$ cat config.mk
export PLATFORM = ihp-sg13g2
export DESIGN_NAME = microcode_step_controller
export DESIGN_NICKNAME = d
export VERILOG_FILES = /design/src/rtl/microcode_step_controller.sv
export SDC_FILE = /design/constraint.sdc
export NUM_CORES = 1
export LEC_CHECK = 0
export BUFFER_PORTS_ARGS = -buffer_cell sg13g2_buf_2
export CAP_MARGIN = 5
export CELL_PAD_IN_SITES_DETAIL_PLACEMENT = 1
export CELL_PAD_IN_SITES_GLOBAL_PLACEMENT = 2
export CORE_MARGIN = 22
export CORE_UTILIZATION = 35
export DETAILED_ROUTE_END_ITERATION = 7
export PLACE_DENSITY_LB_ADDON = 0.1
export SKIP_CTS_REPAIR_TIMING = 1
export SYNTH_ARGS = -nofsm -noshare
export SYNTH_HDL_FRONTEND = slang
export SYNTH_SLANG_ARGS = --single-unit
$ cat constraint.sdc
create_clock -name clk4 -period 1.5 [get_ports clk4]
set_input_delay 0.225 -clock clk4 [delete_from_list [all_inputs] [get_ports clk4]]
set_output_delay 0.225 -clock clk4 [all_outputs]
set_load 0.01 [all_outputs]
$ cat src/rtl/microcode_step_controller.sv
// Run/halt/single-step controller that sits beside a microcode sequencer.
// Accepts STOP/RUN/USTEP/ISTEP commands and counts completed instructions.
module microcode_step_controller #(
    parameter bit RESET_HALTED = 1'b0
) (
    input  logic        clk4,
    input  logic        reset,
    input  logic [1:0]  cmd,
    input  logic        cmd_valid,
    output logic        cmd_ready,
    input  logic        nend,
    input  logic        nws,
    input  logic        fpfetch,
    output logic        nhalt,
    output logic        halted,
    output logic        step_done,
    output logic        cmd_err,
    output logic [15:0] instr_count
);

    typedef enum logic [2:0] {
        ST_HALTED      = 3'd0,
        ST_RUN         = 3'd1,
        ST_USTEP       = 3'd2,
        ST_ISTEP_END   = 3'd3,
        ST_ISTEP_FETCH = 3'd4
    } state_e;

    localparam logic [1:0] CMD_STOP  = 2'd0;
    localparam logic [1:0] CMD_RUN   = 2'd1;
    localparam logic [1:0] CMD_USTEP = 2'd2;
    localparam logic [1:0] CMD_ISTEP = 2'd3;

    state_e      state_q, state_d;
    logic        nhalt_q, nhalt_d;
    logic        step_done_q, step_done_d;
    logic        cmd_err_q, cmd_err_d;
    logic [15:0] instr_count_q, instr_count_d;
    logic        cmd_accept_s;
    logic        instr_done_s;

    assign cmd_ready    = (state_q == ST_HALTED) || (state_q == ST_RUN);
    assign halted       = (state_q == ST_HALTED);
    assign nhalt        = nhalt_q;
    assign step_done    = step_done_q;
    assign cmd_err      = cmd_err_q;
    assign instr_count  = instr_count_q;
    assign cmd_accept_s = cmd_valid && cmd_ready;
    // An instruction retires whenever the sequencer is released and ends without a wait state.
    assign instr_done_s = (state_q != ST_HALTED) && !nend && nws;

    // Next-state, registered-output and counter logic.
    always_comb begin
        state_d       = state_q;
        step_done_d   = 1'b0;
        cmd_err_d     = 1'b0;
        case (state_q)
            ST_HALTED: begin
                if (cmd_accept_s) begin
                    case (cmd)
                        CMD_RUN:   state_d = ST_RUN;
                        CMD_USTEP: state_d = ST_USTEP;
                        CMD_ISTEP: state_d = ST_ISTEP_END;
                        default:   state_d = ST_HALTED;
                    endcase
                end else begin
                    state_d = ST_HALTED;
                end
            end
            ST_RUN: begin
                if (cmd_accept_s) begin
                    case (cmd)
                        CMD_STOP:  state_d = ST_HALTED;
                        CMD_RUN:   state_d = ST_RUN;
                        default: begin
                            state_d   = ST_RUN;
                            cmd_err_d = 1'b1;
                        end
                    endcase
                end else begin
                    state_d = ST_RUN;
                end
            end
            ST_USTEP: begin
                if (nws) begin
                    state_d     = ST_HALTED;
                    step_done_d = 1'b1;
                end else begin
                    state_d = ST_USTEP;
                end
            end
            ST_ISTEP_END: begin
                if (!nend && nws) begin
                    state_d = ST_ISTEP_FETCH;
                end else begin
                    state_d = ST_ISTEP_END;
                end
            end
            ST_ISTEP_FETCH: begin
                if (!fpfetch) begin
                    state_d     = ST_HALTED;
                    step_done_d = 1'b1;
                end else begin
                    state_d = ST_ISTEP_FETCH;
                end
            end
            default: begin
                state_d = ST_HALTED;
            end
        endcase
        nhalt_d = (state_d != ST_HALTED);
        if (instr_done_s) begin
            instr_count_d = instr_count_q + 16'd1;
        end else begin
            instr_count_d = instr_count_q;
        end
    end

    // State and output registers; reset wins over any command or step in flight.
    always_ff @(posedge clk4) begin
        if (reset) begin
            state_q       <= RESET_HALTED ? ST_HALTED : ST_RUN;
            nhalt_q       <= !RESET_HALTED;
            step_done_q   <= 1'b0;
            cmd_err_q     <= 1'b0;
            instr_count_q <= 16'd0;
        end else begin
            state_q       <= state_d;
            nhalt_q       <= nhalt_d;
            step_done_q   <= step_done_d;
            cmd_err_q     <= cmd_err_d;
            instr_count_q <= instr_count_d;
        end
    end

endmodule

Word-level counts from Yosys, hierarchy flattened. Cells that the tools add are included.

Register bits after elaboration: 22. Bits of input ports: 8. Word-level logic and storage cells: 39. Output and inout bits: 21.

Eq/ne operators: 7. Mux-type cells: 12. Bitwise logic cells: 2. Add/sub/neg operators: 1. Reduce and logical (&&, ||, !) cells: 12.

Operators by type and width (number): $add 16x1->16 const B (1); $pmux 3 s5 (1); $mux 3 (4); $eq 3x2->1 const B (2); $pmux 2 s3 (1); $reduce_bool 3->1 (2); $eq 2x2->1 const B (2); $logic_and 1x1->1 (4); $mux 1 (4); $eq 3x1->1 const B (1); $eq 3x3->1 const B (1); $logic_not 3->1 (1); $reduce_or 3->1 (1); $eq 2x1->1 const B (1); $logic_not 2->1 (1); $mux 2 (1); $not 1->1 (2); $pmux 1 s2 (1); $reduce_or 2->1 (1); $logic_not 1->1 (1); $logic_or 1x1->1 (1).

Depth between registers and ports, before layout. Gate-level depths: netlist of the first run.

Depth after elaboration: 6. Mapped depth: 6. Depth with buffers taken out: 4.

Worst setup path before layout of the first run. Ideal clock, no wire load.

Path kind: flip-flop to flip-flop. Start point: reg instr_count_q[3], in the netlist instr_count[3]. End point: reg instr_count_q[14], in the netlist instr_count[14]. Stages on the path, launching flop included: 5. Period minus slack after synthesis: 1156 ps. Setup slack: 344 ps. Arrival: 1038 ps. Path buffers: 0. Path through: dfrbpq_1 -> nand4_1 -> nor4_2 -> nand3_1 -> mux2_1.

Word-level cells in the longest chain between the ends: 1.

Ends and longest elaborated chain: start: declaration (RTL line 38) `logic [15:0] instr_count_q, instr_count_d;`; start signal: assignment (RTL line 132) `instr_count_q <= instr_count_d;`; $add 16x1->16 (RTL line 113) `instr_count_d = instr_count_q + 16'd1;`.

Every way passes these cells. A chain may end at the register's enable or synchronous reset.

Worst setup path after layout of the first run.
Start point: reg instr_count_q[1], in the netlist instr_count[1]. End point: reg instr_count_q[11], in the netlist instr_count[11].

Same word-level chain as after synthesis.

==> impl_metrics.py, run 1 <==
metrics = {
    "setup_path": {
        "worstPathRequired_ns": 1.57,
        "crit_type": "flop to flop",
        "crit_path_end_kind": "flop",
        "worstPathMaxFanout": 7,
        "worstPathArrival_ns": 1.29,
        "start_kind": "flop",
    },
    "finish": {
        "nets": 195,
        "diodes": 0,
        "fillerInstances": 432,
        "stdcell_count": 187,
        "post-route-util_pct": 45.0,
        "layout_commonest_cell": "buf_2",
        "layout_common_cells": "buf_2, nor2_1, dfrbpq_1, tiehi",
        "area_growth_syn_to_layout_pct": 24.0,
        "drive_gt1_share_pct": 18.2,
    },
    "routing": {
        "post_drt_wl_per_cell_um": 21.9,
        "drcViolationCount": 0,
        "dr.pass1.iters": 4,
        "drt_iter0_markers": 36,
        "vias": 954,
        "wl_um": 4100,
        "antenna_left": 0,
        "wl_metal4_um": 43,
        "routed-wl-metal3_um": 1660,
        "viasPerCell": 5.10,
        "wl_metal2_um": 2400,
    },
    "sta": {
        "max_slew_margin_pct": 86.6,
        "fin_setup_tns_ns": 0,
        "tightest_slew_ns": 0.337,
        "drv_fanout": 0,
        "max_freq_ghz": 0.820,
        "timing.final.crit_period_ns": 1.22,
        "setup_ws_ns": 0.280,
        "final-setup-viol-count": 0,
        "fin_crit_sh_pct": 81.3,
        "slew_viol_final": 0,
        "hold_viol": 0,
        "fin_skew_ns": 0.00686,
        "rsz0062_at_grt": "no",
    },
    "power_and_ir_drop": {
        "ir_drop_mv": 2.65,
        "leakage_nw": 193,
        "power_w": 0.00111,
        "powerDensity_mw_per_mm2": 420,
    },
    "yosys": {
        "syn-mean-instance-area_sq_um": 16.7,
        "synth.area.top_cells": "dfrbpq_1, nor2_1, mux2_1, xnor2_1, nor2b_1",
        "synth_top_area_share_pct": 50.5,
        "synthCells": 128,
        "ys_seq_area_share_pct": 50.5,
        "synth_top_cell_by_area": "dfrbpq_1",
        "synth_area_sq_mm": 0.00213,
        "synth_warnings": 1,
        "synth_cell_types": 23,
        "ys_ff_latch": 22,
    },
    "global_route": {
        "grt.overflow.total": 0,
        "grt_max_degree": 9,
        "grt_pass1_wl_um": 6760,
        "grt_pass1_vias": 1072,
        "track_usage_pct": 4.19,
        "antenna_found_initial": 0,
    },
    "placement": {
        "pre_cts_ws_ns": 0.264,
        "place_congestion": 0.476,
        "port_buffers": 28,
        "placedCellCount": 180,
        "dp_hpwl_um": 3320,
    },
    "floorplanning": {
        "die_w_um": 122,
        "rows": 20,
        "tap_cells": 0,
        "core_area_sq_mm": 0.00588,
        "io_pins": 29,
        "dieHeight_um": 122,
        "dieArea_sq_mm": 0.0149,
        "initial_core_util_pct": 36.3,
    },
    "clock_network": {
        "clkLatencyLatePin_ns": 0.19,
        "clock_path_buffers": 2,
        "cts_tree": "built",
        "cts_buffers": 5,
        "path_clk_slew_ns": 0.04,
        "cts_sinks": 22,
        "cts_max_level": 2,
        "cts_root_buffer": "buf_4",
    },
    "flow_run": {
        "cap_violations": 0,
    },
    "hold_path": {
        "min_path_type": "input port to flop",
    },
    "run_status": {
        "status": "completed",
    },
}
-- routing by layer --
layer   share of wire (%)  track usage, %
Metal5                  0               0
Metal4                1.0               0
Metal3                 40            5.91
Metal2                 59            11.6
-- worst max-delay path, stage by stage (launching register included) --
cell      delay, ns
dfrbpq_1       0.24
nand4_1        0.18
nor4_2         0.35
nand3_1        0.17
mux2_1         0.16
-- path summary, 6_finish.rpt --
check                                                  from                      endpoint  slack (ns)  depth (start not counted)
worst max-delay path            instr_count[1]$_SDFFE_PP0P_  instr_count[11]$_SDFFE_PP0P_        0.28                          4
worst min-delay path                                 cmd[1]            cmd_err$_SDFF_PP0_        0.23                          3
worst max register to register  instr_count[1]$_SDFFE_PP0P_  instr_count[11]$_SDFFE_PP0P_        0.28                          4
worst min register to register  instr_count[0]$_SDFFE_PP0P_   instr_count[0]$_SDFFE_PP0P_        0.35                          2
-- Yosys cell counts --
| library cell | count |
|---|---|
| dfrbpq_1 | 22 |
| xnor2_1 | 10 |
| mux2_1 | 8 |
| nor3_1 | 5 |
| and4_1 | 1 |
| o21ai_1 | 2 |
| nor2b_1 | 10 |
| a221oi_1 | 2 |
| inv_1 | 7 |
| nand2b_1 | 4 |
| a21oi_1 | 1 |
| nand2_1 | 5 |
| tiehi | 1 |
| a22oi_1 | 1 |
| buf_1 | 7 |
| nand3_1 | 5 |
| nor4_1 | 5 |
| nand3b_1 | 2 |
| nand4_1 | 3 |
| and3_1 | 1 |
| nor4_2 | 1 |
| nor2_1 | 22 |
| and2_1 | 3 |
-- registers in the layout, summed over array words and instances (netlist names) --
register	flops
step_done	1
state_q	3
nhalt	1
instr_count	16
cmd_err	1
-- power breakdown --
part,internal (W),switching (W),total [W]
sequential,0.000794,0.00000310,0.000797
combinational,0.0000223,0.0000337,0.0000560
clock,0.000127,0.000132,0.000259
total,0.000943,0.000168,0.00111
-- metrics by stage --
step	hold WS (ns)	cell area [sq um]
3_3_place_gp	0.325	2560
3_5_place_dp	0.334	2560
5_1_grt	0.237	2650
2_1_floorplan	0.306	2290
6_report	0.231	2650
4_1_cts	0.227	2650
-- area by class of cell --
| class | instances | area (sq um) | share of cell area [%] |
|---|---|---|---|
| clock inverter | 2 | 10.9 | 0.412 |
| clock buffer | 5 | 72.6 | 2.74 |
| inverter | 7 | 38.1 | 1.44 |
| sequential | 22 | 1080 | 40.7 |
| multi-input combinational | 91 | 960 | 36.3 |
| timing repair buffer | 38 | 327 | 12.3 |
| tie | 22 | 160 | 6.04 |
-- cells by family after synthesis --
family | Yosys count | synth area share [%]
AOI/OAI and AO/OA | 6 | 3.14
DFF | 22 | 50.5
and+or+nand+nor | 67 | 28.2
muxes | 8 | 6.80
xor gates and xnor gates | 10 | 6.80
other | 1 | 0.340
buffers and inverters | 14 | 4.17
Note: power is estimated with default switching activity, not from simulation.
==> inputs of run 2 (changes only) <==
--- a/config.mk
+++ b/config.mk
@@ -10,7 +10,7 @@
 export CELL_PAD_IN_SITES_DETAIL_PLACEMENT = 1
 export CELL_PAD_IN_SITES_GLOBAL_PLACEMENT = 2
 export CORE_MARGIN = 22
-export CORE_UTILIZATION = 35
+export CORE_UTILIZATION = 31
 export DETAILED_ROUTE_END_ITERATION = 7
 export PLACE_DENSITY_LB_ADDON = 0.1
 export SKIP_CTS_REPAIR_TIMING = 1
==> constraint.sdc (replaced) <==
create_clock -name clk4 -period 1.05 [get_ports clk4]
set_input_delay 0.1575 -clock clk4 [delete_from_list [all_inputs] [get_ports clk4]]
set_output_delay 0.1575 -clock clk4 [all_outputs]
set_load 0.01 [all_outputs]
==> impl_metrics.py, run 2 (synthesis gave the netlist of run 1 again) <==
metrics = {
    "run_status": {
        "status": "completed",
    },
    "sta": {
        "drv_fanout": 0,
        "tightest_slew_ns": 0.176,
        "slew_viol_final": 0,
        "fin_crit_sh_pct": 97.2,
        "fin_setup_tns_ns": 0,
        "rsz0062_at_grt": "yes",
        "fin_skew_ns": 0.00536,
        "max_freq_ghz": 0.980,
        "setup_ws_ns": 0.0296,
        "timing.final.crit_period_ns": 1.02,
        "fin_hold_ws_ns": 0.165,
        "hold_viol": 0,
        "max_slew_margin_pct": 93.0,
        "final-setup-viol-count": 0,
    },
    "global_route": {
        "grt.overflow.total": 0,
        "grt_max_degree": 9,
        "grt_pass1_wl_um": 6880,
        "antenna_found_initial": 0,
        "track_usage_pct": 3.86,
        "grt_pass1_vias": 1146,
    },
    "setup_path": {
        "worstPathMaxFanout": 7,
        "crit_type": "flop to flop",
        "worstReg2RegStart": "instr_count[8]$_SDFFE_PP0P_",
        "worstPathArrival_ns": 1.10,
        "r2r_end": "instr_count[12]$_SDFFE_PP0P_",
        "regToRegSetupSlack_ns": 0.03,
        "r2r_cells": 5,
        "crit_path_end_kind": "flop",
        "start_kind": "flop",
        "worstPathRequired_ns": 1.13,
    },
    "clock_network": {
        "path_clk_slew_ns": 0.05,
        "cts_tree": "built",
        "cts_max_level": 2,
        "cts_root_buffer": "buf_4",
        "clock_path_buffers": 2,
        "cts_sinks": 22,
        "cts_buffers": 5,
        "clkLatencyLatePin_ns": 0.19,
    },
    "routing": {
        "antenna_left": 0,
        "vias": 993,
        "drt_iter0_markers": 39,
        "dr.pass1.iters": 4,
        "viasPerCell": 4.97,
        "post_drt_wl_per_cell_um": 21.0,
        "wl_um": 4190,
        "drcViolationCount": 0,
    },
    "floorplanning": {
        "dieArea_sq_mm": 0.0161,
        "die_w_um": 127,
        "dieHeight_um": 127,
        "tap_cells": 0,
        "initial_core_util_pct": 32.6,
        "core_area_sq_mm": 0.00655,
        "rows": 21,
        "io_pins": 29,
    },
    "power_and_ir_drop": {
        "leakage_nw": 225,
        "powerDensity_mw_per_mm2": 573,
        "ir_drop_mv": 2.99,
        "power_w": 0.00159,
    },
    "hold_path": {
        "min_path_cells": 3,
        "holdPathEnd": "state_q[2]$_SDFF_PP0_",
        "min_path_type": "input port to flop",
        "hp-start": "fpfetch",
    },
    "placement": {
        "port_buffers": 28,
        "pre_cts_ws_ns": 0.0192,
        "post_dp_cell_area_sq_mm": 0.00267,
        "place_congestion": 0.472,
        "dp_hpwl_um": 3370,
    },
    "finish": {
        "diodes": 0,
        "area_growth_syn_to_layout_pct": 30.4,
        "design_area_sq_mm": 0.00278,
        "layout_commonest_cell": "buf_2",
        "layout_common_cells": "buf_2, nor2_1, tiehi",
        "drive_gt1_share_pct": 22.0,
        "largest_reg_flops": 16,
        "nets": 208,
    },
    "flow_run": {
        "cap_violations": 0,
    },
}
-- run 2: cell types whose count changed in the layout (fill, tap and decap cells not counted), sizes merged --
cell / change
buf: +13
-- run 2: cell type report --
cell class	instances	area (sq um)
Clock buffer	5	72.6
Fill cell	493	3770
Tie cell	22	160
Clock inverter	2	10.9
Timing Repair Buffer	51	437
Inverter	7	38.1
Multi-Input combinational cell	91	978
Sequential cell	22	1090
-- run 2: stage by stage --
| stage | std cells | utilization, % |
|---|---|---|
| after floorplan | 149 | - |
| after global placement | 191 | 40.7 |
| after detailed placement | 191 | 40.7 |
| after CTS | 198 | 41.9 |
| after global routing | 200 | 42.5 |
| final | 200 | 42.5 |
-- run 2: metal layers --
layer   routed length, um  global-route usage, %
Metal5                  0                      0
Metal2               2460                   10.1
Metal4                  2                      0
Metal3               1720                   5.90
-- run 2: where the power goes --
| group | internal (W) | switching, W |
|---|---|---|
| Sequential | 0.00114 | 0.00000388 |
| Combinational | 0.0000354 | 0.0000485 |
| Clock | 0.000181 | 0.000189 |
-- run 2: worst max-delay path by stage --
| stage | slack [ns] | startpoint | to | cells past startpoint |
|---|---|---|---|---|
| after floorplan | -0.06 | instr_count[1]$_SDFFE_PP0P_ | instr_count[12]$_SDFFE_PP0P_ | 4 |
| after global placement | 0.02 | instr_count[8]$_SDFFE_PP0P_ | instr_count[12]$_SDFFE_PP0P_ | 5 |
| after detailed placement | 0.02 | nend | instr_count[12]$_SDFFE_PP0P_ | 6 |
| after CTS | 0.0006 | state_q[0]$_SDFF_PP1_ | halted | 3 |
| after global routing | -0.06 | instr_count[8]$_SDFFE_PP0P_ | instr_count[12]$_SDFFE_PP0P_ | 5 |
| final | 0.03 | instr_count[8]$_SDFFE_PP0P_ | instr_count[12]$_SDFFE_PP0P_ | 5 |
-- run 2: worst max-delay path, cell delays in order, from the launching register on --
cell and delay [ns]:
dfrbpq_1 0.19, nand4_1 0.15, nor4_2 0.15, buf_2 0.14, nand3_1 0.12, mux2_1 0.15
==> inputs of run 3 (changes only) <==
--- a/config.mk
+++ b/config.mk
@@ -5,14 +5,16 @@
 export SDC_FILE = /design/constraint.sdc
 export NUM_CORES = 1
 export LEC_CHECK = 0
+export ABC_AREA = 1
 export BUFFER_PORTS_ARGS = -buffer_cell sg13g2_buf_2
 export CAP_MARGIN = 5
 export CELL_PAD_IN_SITES_DETAIL_PLACEMENT = 1
 export CELL_PAD_IN_SITES_GLOBAL_PLACEMENT = 2
 export CORE_MARGIN = 22
-export CORE_UTILIZATION = 31
+export CORE_UTILIZATION = 30
 export DETAILED_ROUTE_END_ITERATION = 7
 export PLACE_DENSITY_LB_ADDON = 0.1
+export RECOVER_POWER = 50
 export SKIP_CTS_REPAIR_TIMING = 1
 export SYNTH_ARGS = -nofsm -noshare
 export SYNTH_HDL_FRONTEND = slang
==> constraint.sdc (replaced) <==
create_clock -name clk4 -period 0.93 [get_ports clk4]
set_input_delay 0.1395 -clock clk4 [delete_from_list [all_inputs] [get_ports clk4]]
set_output_delay 0.1395 -clock clk4 [all_outputs]
set_load 0.01 [all_outputs]
==> impl_metrics.py, run 3 <==
metrics = {
    "run_status": {
        "status": "finished, violations left",
        "violations": "setup timing",
    },
    "setup_path": {
        "worstPathArrival_ns": 1.46,
        "worstPathCellList": "nor2_2, a21oi_2, nand4_1, nor3_2, nand4_1, buf_2, nor3_2, nand2_2, nand2b_2, nor2b_2",
        "worstPathMaxFanout": 4,
        "start_kind": "flop",
        "crit_path_end_kind": "flop",
        "cp_num_buf_inv": 1,
        "crit_type": "flop to flop",
        "worstPathRequired_ns": 1.01,
        "critical_path.top_delay_family": "simple AND/OR/NAND/NOR gates",
        "max_stage_delay_ns": 0.20,
        "regToRegSetupSlack_ns": -0.45,
        "crit_slowest_cell": "dfrbpq_1",
    },
    "finish": {
        "largest_reg_flops": 16,
        "diodes": 0,
        "layout_common_cells": "buf_1, buf_2, tiehi",
        "area_growth_syn_to_layout_pct": 49.6,
        "drive_gt1_share_pct": 34.9,
        "nets": 226,
        "layout_commonest_cell": "buf_1",
    },
    "sta": {
        "max_slew_margin_pct": 92.6,
        "final-setup-viol-count": 16,
        "drv_fanout": 0,
        "hold_viol": 0,
        "fin_crit_sh_pct": 149,
        "tightest_slew_ns": 0.186,
        "fin_setup_tns_ns": -3.54,
        "timing.final.crit_period_ns": 1.38,
        "setup_ws_ns": -0.455,
        "fin_skew_ns": 0.00341,
        "rsz0062_at_grt": "yes",
        "slew_viol_final": 0,
        "max_freq_ghz": 0.722,
    },
    "global_route": {
        "track_usage_pct": 3.78,
        "grt_max_degree": 9,
        "grt.metal4_usage_pct": 0,
        "top_usage_layer": "Metal2",
        "grt.overflow.total": 0,
        "antenna_found_initial": 0,
        "grt_pass1_wl_um": 6400,
        "grt_pass1_vias": 1024,
        "grtUsagemetal2_pct": 9.63,
        "use_metal3_pct": 5.95,
    },
    "clock_network": {
        "clock_path_buffers": 2,
        "path_clk_slew_ns": 0.05,
        "cts_buffers": 5,
        "cts_sinks": 22,
        "cts_tree": "built",
        "clkLatencyLatePin_ns": 0.19,
        "cts_max_level": 2,
        "cts_root_buffer": "buf_4",
    },
    "hold_path": {
        "min_path_type": "input port to flop",
    },
    "flow_run": {
        "cap_violations": 0,
    },
    "yosys": {
        "synth_area_sq_mm": 0.00190,
        "synthCells": 119,
        "synth_top_cell_by_area": "dfrbpq_1",
        "syn-mean-instance-area_sq_um": 15.9,
        "ys.flop_type": "dfrbpq_1",
        "synth_warnings": 1,
        "synth_top_area_share_pct": 56.8,
        "synth_cell_types": 26,
        "post-synth-top-count-cell": "dfrbpq_1",
        "synth.area.top_cells": "dfrbpq_1, nor3_1, nor2_1, inv_1, nand2_1",
        "ys_ff_latch": 22,
        "ys_seq_area_share_pct": 56.8,
        "synth_commonest_cells": "dfrbpq_1, inv_1, nor2_1, nor3_1, nand2_1",
    },
    "power_and_ir_drop": {
        "powerDensity_mw_per_mm2": 645,
        "power_w": 0.00183,
        "ir_drop_mv": 4.21,
        "leakage_nw": 186,
    },
    "floorplanning": {
        "io_pins": 29,
        "dieHeight_um": 124,
        "initial_core_util_pct": 31.7,
        "dieArea_sq_mm": 0.0153,
        "rows": 20,
        "core_area_sq_mm": 0.00599,
        "tap_cells": 0,
        "die_w_um": 124,
    },
    "routing": {
        "vias": 992,
        "dr.pass1.iters": 4,
        "wl_um": 4410,
        "drt_iter0_markers": 28,
        "viasPerCell": 4.55,
        "drcViolationCount": 0,
        "antenna_left": 0,
        "post_drt_wl_per_cell_um": 20.2,
    },
    "placement": {
        "place_congestion": 0.526,
        "dp_hpwl_um": 3290,
        "port_buffers": 28,
    },
}
-- run 3: cell count changes in the layout (fill, tap and decap cells not counted), sizes merged, moves of 2 or more --
cell and delta:
a21oi +2, buf +22, inv +14, mux2 -8, nand2 +8, nand2b -3
nand3 -3, nor2 -2, nor2b -8, nor3 +12, nor4 -5, xnor2 -10
-- run 3: final cells by class --
class                   instances  area [sq um]
clock inverters                 2          10.9
clock buffers                   5          72.6
fillers                       450          3150
multi-input cells              73           778
repair buffers                 73           593
inverters                      21           132
flip-flops and latches         22          1090
tie cells                      22           160
-- run 3: worst min-delay path, delay by kind of cell --
| kind | cells | cell delay (ns) |
|---|---|---|
| buffers and inverters | 2 | 0.10 |
| AND/OR/NAND/NOR | 1 | 0.04 |
-- run 3: routing by layer --
metal	wire length, um	part of all wire [%]
Metal5	0	0
Metal4	28	0.63
Metal2	2670	60
Metal3	1720	39
-- run 3: cell families (layout without fill, tap and decap cells) --
group	Yosys count	count (layout)	synth area share (%)
simple gates	64	64	30.2
buf+inv	23	101	7.18
flops	22	22	56.8
compound gates	9	9	5.36
other cells	1	22	0.383
-- run 3: final timing paths --
check                                                     to  cells past startpoint                         start
worst max-delay path            instr_count[15]$_SDFFE_PP0P_                     10         state_q[1]$_SDFF_PP0_
worst min-delay path                      cmd_err$_SDFF_PP0_                      3                        cmd[1]
worst max register to register  instr_count[15]$_SDFFE_PP0P_                     10         state_q[1]$_SDFF_PP0_
worst min register to register  instr_count[11]$_SDFFE_PP0P_                      2  instr_count[11]$_SDFFE_PP0P_
-- run 3: metrics by stage --
stage | util [%] | cells | cell area [sq um] | setup WS (ns) | hold slack, ns
5_1_grt | 47.4 | 218 | 2840 | -0.583 | 0.114
3_3_place_gp | 42.6 | 200 | 2550 | -0.350 | 0.309
2_1_floorplan | - | 140 | 2060 | -0.385 | 0.241
3_5_place_dp | 42.6 | 200 | 2550 | -0.438 | 0.317
4_1_cts | 44.0 | 207 | 2630 | -0.451 | 0.114
6_report | 47.4 | 218 | 2840 | -0.455 | 0.122
-- run 3: report_power, final --
| part | internal, W | switching (W) | total [W] |
|---|---|---|---|
| sequential | 0.00129 | 0.00000426 | 0.00129 |
| combinational | 0.0000449 | 0.0000659 | 0.000111 |
| clock | 0.000205 | 0.000222 | 0.000427 |
